[config.mk]
export PLATFORM = ihp-sg13g2
export DESIGN_NAME = baccarat_sequencer
export DESIGN_NICKNAME = d
export VERILOG_FILES = /design/src/rtl/baccarat_sequencer.sv
export SDC_FILE = /design/constraint.sdc
export NUM_CORES = 1
export LEC_CHECK = 0
export BUFFER_PORTS_ARGS = -buffer_cell sg13g2_buf_4
export CAP_MARGIN = 15
export CORE_AREA = 30 30 93 96
export DETAILED_ROUTE_END_ITERATION = 16
export DIE_AREA = 0 0 123 126
export REMOVE_ABC_BUFFERS = 1
export SETUP_SLACK_MARGIN = 0.5
export SYNTH_ARGS = -nofsm -noshare
export SYNTH_HDL_FRONTEND = slang
export SYNTH_SLANG_ARGS = --single-unit
[constraint.sdc]
create_clock -name slow_clock -period 2.45 [get_ports slow_clock]
set_input_delay 0.3675 -clock slow_clock [delete_from_list [all_inputs] [get_ports slow_clock]]
set_output_delay 0.3675 -clock slow_clock [all_outputs]
set_load 0.005 [all_outputs]
[src/rtl/baccarat_sequencer.sv]
// Purpose: game-control FSM for the baccarat datapath; sequences card loads, applies third-card rules, drives win lights.
// Latency: one state per slow_clock edge; loads, lights and state_code are registered with the state (pure state decode).
// Backpressure: none; the FSM advances on every edge and DONE holds until resetb is asserted.
module baccarat_sequencer #(
    parameter int unsigned NATURAL_MIN     = 8,
    parameter int unsigned PLAYER_DRAW_MAX = 5
) (
    input  logic       slow_clock,
    input  logic       resetb,
    input  logic [3:0] pscore,
    input  logic [3:0] dscore,
    input  logic [3:0] pcard3,
    output logic       load_pcard1,
    output logic       load_pcard2,
    output logic       load_pcard3,
    output logic       load_dcard1,
    output logic       load_dcard2,
    output logic       load_dcard3,
    output logic       player_win_light,
    output logic       dealer_win_light,
    output logic [3:0] state_code
);

    typedef enum logic [3:0] {
        DEAL_P1  = 4'd0,
        DEAL_D1  = 4'd1,
        DEAL_P2  = 4'd2,
        DEAL_D2  = 4'd3,
        CHECK    = 4'd4,
        DEAL_P3  = 4'd5,
        BANK_CHK = 4'd6,
        DEAL_D3  = 4'd7,
        DONE     = 4'd8
    } state_t;

    localparam logic [3:0] NAT_MIN  = 4'(NATURAL_MIN);
    localparam logic [3:0] PDRAW_MX = 4'(PLAYER_DRAW_MAX);

    state_t r_state;
    state_t w_next;
    logic   w_bank_draw;
    logic   r_load_pcard1, r_load_pcard2, r_load_pcard3;
    logic   r_load_dcard1, r_load_dcard2, r_load_dcard3;
    logic   r_player_win, r_dealer_win;

    // Banker third-card rule after the player has drawn, indexed by banker score
    always_comb begin
        w_bank_draw = 1'b0;
        case (dscore)
            4'd0, 4'd1, 4'd2: w_bank_draw = 1'b1;
            4'd3:             w_bank_draw = (pcard3 != 4'd8);
            4'd4:             w_bank_draw = (pcard3 >= 4'd2) && (pcard3 <= 4'd7);
            4'd5:             w_bank_draw = (pcard3 >= 4'd4) && (pcard3 <= 4'd7);
            4'd6:             w_bank_draw = (pcard3 >= 4'd6) && (pcard3 <= 4'd7);
            default:          w_bank_draw = 1'b0;
        endcase
    end

    // Next-state selection; unused codes recover to the first deal state
    always_comb begin
        w_next = DEAL_P1;
        case (r_state)
            DEAL_P1:  w_next = DEAL_D1;
            DEAL_D1:  w_next = DEAL_P2;
            DEAL_P2:  w_next = DEAL_D2;
            DEAL_D2:  w_next = CHECK;
            CHECK: begin
                if ((pscore >= NAT_MIN) || (dscore >= NAT_MIN)) w_next = DONE;
                else if (pscore <= PDRAW_MX)                    w_next = DEAL_P3;
                else if (dscore <= 4'd5)                        w_next = DEAL_D3;
                else                                            w_next = DONE;
            end
            DEAL_P3:  w_next = BANK_CHK;
            BANK_CHK: w_next = w_bank_draw ? DEAL_D3 : DONE;
            DEAL_D3:  w_next = DONE;
            DONE:     w_next = DONE;
            default:  w_next = DEAL_P1;
        endcase
    end

    // State register with outputs registered from the state being entered
    always_ff @(posedge slow_clock) begin
        if (!resetb) begin
            r_state       <= DEAL_P1;
            r_load_pcard1 <= 1'b1;
            r_load_pcard2 <= 1'b0;
            r_load_pcard3 <= 1'b0;
            r_load_dcard1 <= 1'b0;
            r_load_dcard2 <= 1'b0;
            r_load_dcard3 <= 1'b0;
            r_player_win  <= 1'b0;
            r_dealer_win  <= 1'b0;
        end else begin
            r_state       <= w_next;
            r_load_pcard1 <= (w_next == DEAL_P1);
            r_load_pcard2 <= (w_next == DEAL_P2);
            r_load_pcard3 <= (w_next == DEAL_P3);
            r_load_dcard1 <= (w_next == DEAL_D1);
            r_load_dcard2 <= (w_next == DEAL_D2);
            r_load_dcard3 <= (w_next == DEAL_D3);
            r_player_win  <= (w_next == DONE) && (pscore >= dscore);
            r_dealer_win  <= (w_next == DONE) && (dscore >= pscore);
        end
    end

    assign load_pcard1      = r_load_pcard1;
    assign load_pcard2      = r_load_pcard2;
    assign load_pcard3      = r_load_pcard3;
    assign load_dcard1      = r_load_dcard1;
    assign load_dcard2      = r_load_dcard2;
    assign load_dcard3      = r_load_dcard3;
    assign player_win_light = r_player_win;
    assign dealer_win_light = r_dealer_win;
    assign state_code       = r_state;

endmodule

==> results of run 1 <==
## layer usage
layer | share of wire | vias up
Metal4 | 0.0052 | 0
Metal5 | 0 | -
Metal3 | 0.52 | 6
Metal1 | - | 396
Metal2 | 0.47 | 293
## cells by family (layout without fill, tap and decap cells)
kind of cell,after synthesis,count (layout),synth area share
AOI/OAI and AO/OA,23,23,0.169
xor gates and xnor gates,1,1,0.0106
buffers and inverters,12,40,0.0903
DFF,12,12,0.430
other,1,12,0.00531
and+or+nand+nor,44,44,0.295
## cells in the mapped netlist
| library cell | count |
|---|---|
| a21o_1 | 1 |
| a21oi_1 | 10 |
| a221oi_1 | 3 |
| a22oi_1 | 1 |
| and2_1 | 2 |
| and3_1 | 1 |
| buf_16 | 1 |
| buf_8 | 1 |
| dfrbpq_1 | 12 |
| inv_1 | 10 |
| nand2_1 | 12 |
| nand2b_1 | 2 |
| nand2b_2 | 1 |
| nand3_1 | 1 |
| nand3b_1 | 2 |
| nand4_1 | 3 |
| nor2_1 | 7 |
| nor2_2 | 1 |
| nor2b_1 | 6 |
| nor3_1 | 4 |
| nor4_1 | 1 |
| nor4_2 | 1 |
| o21ai_1 | 8 |
| tiehi | 1 |
| xnor2_1 | 1 |
## layout make-up
type | count | area, µm² | share of cell area
inverters | 10 | 54.4 | 0.0305
repair buffers | 27 | 377 | 0.212
multi-input cells | 68 | 648 | 0.364
flip-flops and latches | 12 | 588 | 0.330
tie cells | 12 | 87.1 | 0.0489
clock buffers | 3 | 27.2 | 0.0153
## stage by stage
stage               instances  setup slack [ps]
floorplan                 102              1430
global placement          129              1250
detailed placement        129              1230
CTS                       132              1360
global route              132              1260
finish                    132              1350
## sequential cells by signal, indices dropped and copies added, names as in the netlist
name / count
state_code: 4
load_pcard1: 1
load_pcard3: 1
load_pcard2: 1
load_dcard2: 1
player_win_light: 1
load_dcard3: 1
dealer_win_light: 1
load_dcard1: 1
## power by group
group	switching, mW	total [mW]	internal, mW
logic	0.0357	0.0736	0.0379
registers	0.00476	0.281	0.276
clock network	0.0349	0.0594	0.0244
## layout by cell type (no fill, tap or decap)
master and count:
buf_4 25, nand2_1 12, dfrbpq_1 12, tiehi 12, inv_1 10, a21oi_1 10, o21ai_1 8, nor2_1 7
nor2b_1 6, nor3_1 4, nand4_1 3, a221oi_1 3, buf_2 3, and2_1 2, nand3b_1 2, nand2b_1 2
buf_1 2, nor2_2 1, nand3_1 1, xnor2_1 1, a21o_1 1, nor4_2 1, nand2b_2 1, a22oi_1 1
nor4_1 1, and3_1 1
## final timing paths
kind                                    start           to  slack [ps]
worst max-delay path            state_code[0]  load_pcard3        1350
worst min-delay path            state_code[1]  load_dcard1         300
worst min register to register  state_code[1]  load_dcard1         300
worst max register to register  state_code[0]  load_pcard3        1350
## critical path: stages, from the launching register on
cell and delay (ps):
dfrbpq_1 220, buf_1 140, nand2b_2 140, nand2b_1 90, a221oi_1 190, a21oi_1 90
and3_1 120
==> impl_metrics.yaml, run 1 <==
grt:
  grt_usage: 0.0262
  grt-ovfl-total: 0
  metal2_usage: 0.0571
  grt_start_max_net_pins: 9
  grt_use_metal4: 0
  grt_busiest_layer: "Metal2"
  antenna_found_initial: 0
  metal3_usage: 0.0484
  grt_pass1_wl_mm: 4.46
  first_global_vias: 732
sta:
  fin_crit_ps: 1100
  max_slew_margin: 0.899
  hold_viol_final: 0
  setup_tns_ps: 0
  drv_fanout: 0
  clock.fmax_ghz: 0.912
  whs_ps: 299
  final.period_utilization: 0.448
  rsz0062_at_grt: "false"
  tightest_slew_ps: 254
  setup_viol: 0
  slew_viol_final: 0
  fin_skew_ps: 0.176
clocking:
  cts-resized-gates: 0
  insertion_delay_ps: 160
  hold_buffers: 0
  clock_sinks: 12
  cts-root-buf: "buf_2"
  numCtsBuffers: 3
  htree_levels: 1
  clk_path_buf_depth: 2
  post-cts-setup-buffers: 0
  clkTransAtPathRegs_ps: 60
  cts_tree: "done"
drt:
  routed_via_density: 5.27
  metal2_length_mm: 1.37
  post-route-drc-count: 0
  drt_first_pass_iters: 4
  metal3_length_mm: 1.50
  ant_nets: 0
  wl_per_cell_um: 21.9
  drtIter0Drc: 31
  dr_total_vias: 695
  wirelength_mm: 2.89
  wl_metal4_um: 15
power_and_ir_drop:
  finalPower_uw: 414
  powerDensity_nw_per_um2: 233
  p_leak_nw: 146
  vdd_drop_max_uv: 1820
synthesis:
  synth-seq-cells: 12
  synthCells: 93
  synth_top_area_frac: 0.430
  synthesis.area_um2: 1370
  synth.top_cells.by_area: "dfrbpq_1 43%, a21oi_1 6.6%, nand2_1 6.4%"
  syn_avg_cell_area_um2: 14.7
  yosysWarnings: 1
  synth-seq-area-share: 0.430
  yosys.area.top_type: "dfrbpq_1"
  ys_types: 25
cells_and_area:
  layout-drive-gt1-share: 0.235
  fin_util: 0.444
  n_antenna_cell: 0
  area_delta_synth_final_pct: 30.4
  postLayoutCellArea_um2: 1780
  final_nets: 148
  fillCellCount: 258
critical_path:
  critPathLaunchType: "register"
  crit_path_end_kind: "register"
  worst_ep_required_time_ps: 2500
  rr_worst_depth: 6
  critPathKind: "register to register"
  crit_fanout: 6
  cp.arrival_ps: 1150
die:
  well_tap_count: 0
  die_w_um: 123
  die_h_um: 126
  dieArea_um2: 15500
  start_util: 0.341
  core-area_um2: 4010
  pin_count: 26
  placementRows: 17
place:
  io_buffer_count: 25
  placedInstanceArea_um2: 1750
  dp_hpwl_mm: 2.54
  place.gp.congestion: 0.529
worst_hold_path:
  holdPathStages: 1
  hold_path_class: "register to register"
run_status:
  status: "complete, no violations"
flow_run:
  drv_cap: 0
(Power assumes the default switching activity.)
==> run 2: changes to the inputs <==
==> constraint.sdc (replaced) <==
create_clock -name slow_clock -period 0.94 [get_ports slow_clock]
set_input_delay 0.141 -clock slow_clock [delete_from_list [all_inputs] [get_ports slow_clock]]
set_output_delay 0.141 -clock slow_clock [all_outputs]
set_load 0.005 [all_outputs]
==> impl_metrics.yaml, run 2 (synthesized netlist as in run 1, its figures left out) <==
die:
  well_tap_count: 0
  pin_count: 26
  placementRows: 17
  start_util: 0.341
  die_w_um: 123
  core-area_um2: 4010
  dieArea_um2: 15500
  die_h_um: 126
sta:
  setup_viol: 0
  rsz0062_at_grt: "true"
  hold_viol_final: 0
  final.period_utilization: 0.946
  tightest_slew_ps: 205
  slew_viol_final: 0
  drv_fanout: 0
  clock.fmax_ghz: 1.12
  fin_crit_ps: 889
  fin_skew_ps: 2.98
  max_slew_margin: 0.918
place:
  place.gp.congestion: 0.535
  place_inst: 144
  placedInstanceArea_um2: 1870
  io_buffer_count: 25
  dp_hpwl_mm: 2.72
power_and_ir_drop:
  p_sw_uw: 215
  p_clk_frac: 0.139
  comb_power_share: 0.211
  p_seq_frac: 0.650
  vdd_drop_max_uv: 2320
  powerDensity_nw_per_um2: 552
  swShare: 0.188
  p_leak_nw: 137
  p_int_uw: 925
clocking:
  cts_tree: "done"
  numCtsBuffers: 3
  insertion_delay_ps: 160
  clock_sinks: 12
  hold_buffers: 0
  htree_levels: 1
  clkTransAtPathRegs_ps: 60
  cts-root-buf: "buf_2"
  clk_path_buf_depth: 2
grt:
  first_global_vias: 832
  grt-ovfl-total: 0
  grt_start_max_net_pins: 7
  grt_pass1_wl_mm: 5.03
  grt_usage: 0.0289
  antenna_found_initial: 0
cells_and_area:
  area_delta_synth_final_pct: 51.1
  n_antenna_cell: 0
  regArea_um2: 599
  largest_reg_flops: 4
  layout_common_cells: "17 x buf_1, 16 x buf_4, 12 x tiehi"
  final_nets: 168
  layout-drive-gt1-share: 0.309
  mostFrequentLayoutCell: "buf_1"
  multi_input_area_um2: 670
  finalNonFillerCells: 152
  fillCellCount: 237
  postLayoutCellArea_um2: 2060
drt:
  wl_metal4_um: 84
  dr_total_vias: 813
  metal3_length_mm: 1.56
  drtIter0Drc: 53
  metal2_length_mm: 1.55
  wirelength_mm: 3.19
  ant_nets: 0
  routed_via_density: 5.35
  post-route-drc-count: 0
  wl_per_cell_um: 21.0
  drt_first_pass_iters: 4
critical_path:
  critPathLaunchType: "register"
  crit_fanout: 4
  critPathKind: "register to register"
  worst_ep_required_time_ps: 1000
  cp.arrival_ps: 950
  cp-startpoint: "state_code[0]"
  crit_path_end_kind: "register"
  regToRegStartpoint: "state_code[0]"
flow_run:
  drv_cap: 0
worst_hold_path:
  hold_path_class: "primary input to register"
  min_from: "resetb"
run_status:
  status: "complete, no violations"
[run 2: cell count changes in the layout (fill, tap and decap cells not counted), sizes merged]
cell  previous run  this run
buf             30        50
[run 2: power groups by stage]
stage | Combinational, mW | Clock [mW] | Sequential [mW]
floorplan | 0.0844 | 0 | 0.751
global placement | 0.204 | 0 | 0.746
detailed placement | 0.206 | 0 | 0.747
CTS | 0.224 | 0.165 | 0.738
global route | 0.264 | 0.180 | 0.741
finish | 0.241 | 0.158 | 0.741
[run 2: critical path, stage by stage (launching register included)]
cell      delay [ps]
dfrbpq_2         210
nand2b_2         110
nand2b_1          90
a221oi_1         180
a21oi_1           90
and3_1           100
[run 2: final timing paths]
| path | endpoint | slack, ps | cells after the start |
|---|---|---|---|
| setup reg to reg | load_pcard3 | 50 | 5 |
| hold reg to reg | load_dcard1 | 410 | 2 |
| setup / recovery | load_pcard3 | 50 | 5 |
| hold / removal | load_pcard1 | 140 | 2 |
[run 2: timing repair]
item / in CTS / in global routing
endpoints found under the hold margin: 0 / 0
gates resized for setup: 17 / 8
setup buffers: 3 / 2
endpoints found under the setup margin: 24 / 24
pin swaps: 10 / 3
[run 2: cell type report]
cell class / count / share of cell area
Multi-Input combinational cell: 68 / 0.324
Inverter: 10 / 0.0264
Tie cell: 12 / 0.0422
Sequential cell: 12 / 0.290
Timing Repair Buffer: 47 / 0.304
Clock buffer: 3 / 0.0132
[run 2: layer usage]
layer	global-route usage	part of all wire
Metal5	0	0
Metal4	0	0.026
Metal3	0.0513	0.49
Metal2	0.0657	0.48
[run 2: through the flow]
step	utilization	worst slack, ps	power [mW]	hold slack (ps)	setup TNS (ps)
final	0.515	50.9	1.14	139	0
after global routing	0.515	-2.34	1.19	134	-3.50
after CTS	0.497	55.0	1.13	138	0
after detailed placement	0.465	-35.1	0.954	316	-121
after global placement	0.465	-36.8	0.951	311	-72.6
after floorplan	-	34.3	0.835	206	0
==> run 3: changes to the inputs <==
--- a/config.mk
+++ b/config.mk
@@ -8,6 +8,7 @@
 export BUFFER_PORTS_ARGS = -buffer_cell sg13g2_buf_4
 export CAP_MARGIN = 15
 export CORE_AREA = 30 30 93 96
+export CTS_BUF_LIST = sg13g2_buf_4
 export DETAILED_ROUTE_END_ITERATION = 16
 export DIE_AREA = 0 0 123 126
 export REMOVE_ABC_BUFFERS = 1
==> impl_metrics.yaml, run 3 (synthesized netlist as in run 1, its figures left out) <==
power_and_ir_drop:
  vdd_drop_max_uv: 1880
  p_leak_nw: 137
  powerDensity_nw_per_um2: 582
  finalPower_mw: 1.19
grt:
  grt_pass1_wl_mm: 5.03
  grt_start_max_net_pins: 7
  grt_usage: 0.0289
  grt-ovfl-total: 0
  first_global_vias: 836
  antenna_found_initial: 0
drt:
  routed_via_density: 5.28
  drtIter0Drc: 38
  wl_metal4_um: 25
  wirelength_mm: 3.19
  post-route-drc-count: 0
  metal3_length_mm: 1.58
  wl_per_cell_um: 21.0
  dr_total_vias: 802
  drt_first_pass_iters: 4
  highest_layer: "Metal4"
  metal2_length_mm: 1.58
  ant_nets: 0
critical_path:
  regToRegStartpoint: "state_code[0]"
  crit_fanout: 4
  crit_path_end_kind: "register"
  cp.arrival_ps: 950
  critPathLaunchType: "register"
  rr_worst_depth: 5
  worst_ep_required_time_ps: 1000
  r2r_slack_ps: 50
  critPathKind: "register to register"
  reg2reg_to: "load_pcard3"
cells_and_area:
  layout_common_cells: "23 x buf_4, 17 x buf_1, 12 x tiehi"
  fillCellCount: 241
  regArea_um2: 599
  largest_reg_flops: 4
  n_antenna_cell: 0
  multi_input_area_um2: 670
  mostFrequentLayoutCell: "buf_4"
  area_delta_synth_final_pct: 49.7
  layout-drive-gt1-share: 0.309
  final_nets: 168
sta:
  clock.fmax_ghz: 1.13
  tightest_slew_ps: 204
  max_slew_margin: 0.919
  whs_ps: 137
  fin_ws_ps: 52.1
  fin_crit_ps: 888
  fin_skew_ps: 2.05
  setup_tns_ps: 0
  rsz0062_at_grt: "true"
  setup_viol: 0
  final.period_utilization: 0.945
  slew_viol_final: 0
  drv_fanout: 0
  hold_viol_final: 0
worst_hold_path:
  whs_endpoint: "load_pcard1"
  holdPathStages: 2
  min_from: "resetb"
  hold_path_class: "primary input to register"
place:
  dp_hpwl_mm: 2.72
  io_buffer_count: 25
  place.gp.congestion: 0.535
  pre_cts_slack_ps: -35.1
die:
  die_w_um: 123
  placementRows: 17
  dieArea_um2: 15500
  core-area_um2: 4010
  die_h_um: 126
  start_util: 0.341
  pin_count: 26
  well_tap_count: 0
clocking:
  numCtsBuffers: 3
  clock_sinks: 12
  htree_levels: 1
  clk_path_buf_depth: 2
  clkTransAtPathRegs_ps: 40
  insertion_delay_ps: 170
  cts_tree: "done"
  cts-root-buf: "buf_4"
flow_run:
  drv_cap: 0
run_status:
  status: "complete, no violations"
## run 3: cell count changes in the layout (fill, tap and decap cells not counted)
cell | previous run | this run
buf_4 | 16 | 23
buf_8 | 10 | 6
buf_2 | 7 | 4
## run 3: layer usage
layer / vias up / global-route usage
Metal5: - / 0
Metal4: 0 / 0
Metal2: 353 / 0.0654
Metal1: 435 / -
Metal3: 14 / 0.0516
## run 3: through the flow
| step | instances | cell area (µm²) | util |
|---|---|---|---|
| global route | 152 | 2040 | 0.510 |
| floorplan | 102 | 1380 | - |
| finish | 152 | 2040 | 0.510 |
| CTS | 150 | 2010 | 0.501 |
| global placement | 144 | 1870 | 0.465 |
| detailed placement | 144 | 1870 | 0.465 |
## run 3: layout make-up
cell class	count	area share
Multi-Input combinational cell	68	0.327
Sequential cell	12	0.293
Timing Repair Buffer	47	0.289
Tie cell	12	0.0426
Inverter	10	0.0266
Clock buffer	3	0.0213
## run 3: worst max-delay path, stage by stage, from the launching register on
cell and delay, ps:
dfrbpq_2 200, nand2b_2 110, nand2b_1 90, a221oi_1 180
a21oi_1 100, and3_1 110
## run 3: where the power goes
group | switching [mW] | total [mW] | internal [mW]
registers | 0.0143 | 0.743 | 0.729
clock network | 0.101 | 0.218 | 0.117
logic | 0.104 | 0.228 | 0.124
total | 0.219 | 1.19 | 0.970
## run 3: repair_timing
item / 4_1_cts / 5_1_grt
hold buffers: 0 / 0
setup buffers: 3 / 2
pin swaps: 10 / 3
setup endpoints to repair: 24 / 24
gates resized for setup: 17 / 4
## run 3: how the worst max path moves through the flow
stage                                  end          start  slack [ps]
after floorplan                load_pcard3  state_code[0]          30
after global placement         load_pcard3      pcard3[2]         -40
after detailed placement  dealer_win_light      dscore[1]         -40
after CTS                      load_pcard3  state_code[0]          60
after global routing           load_pcard3  state_code[0]           5
final                          load_pcard3  state_code[0]          50
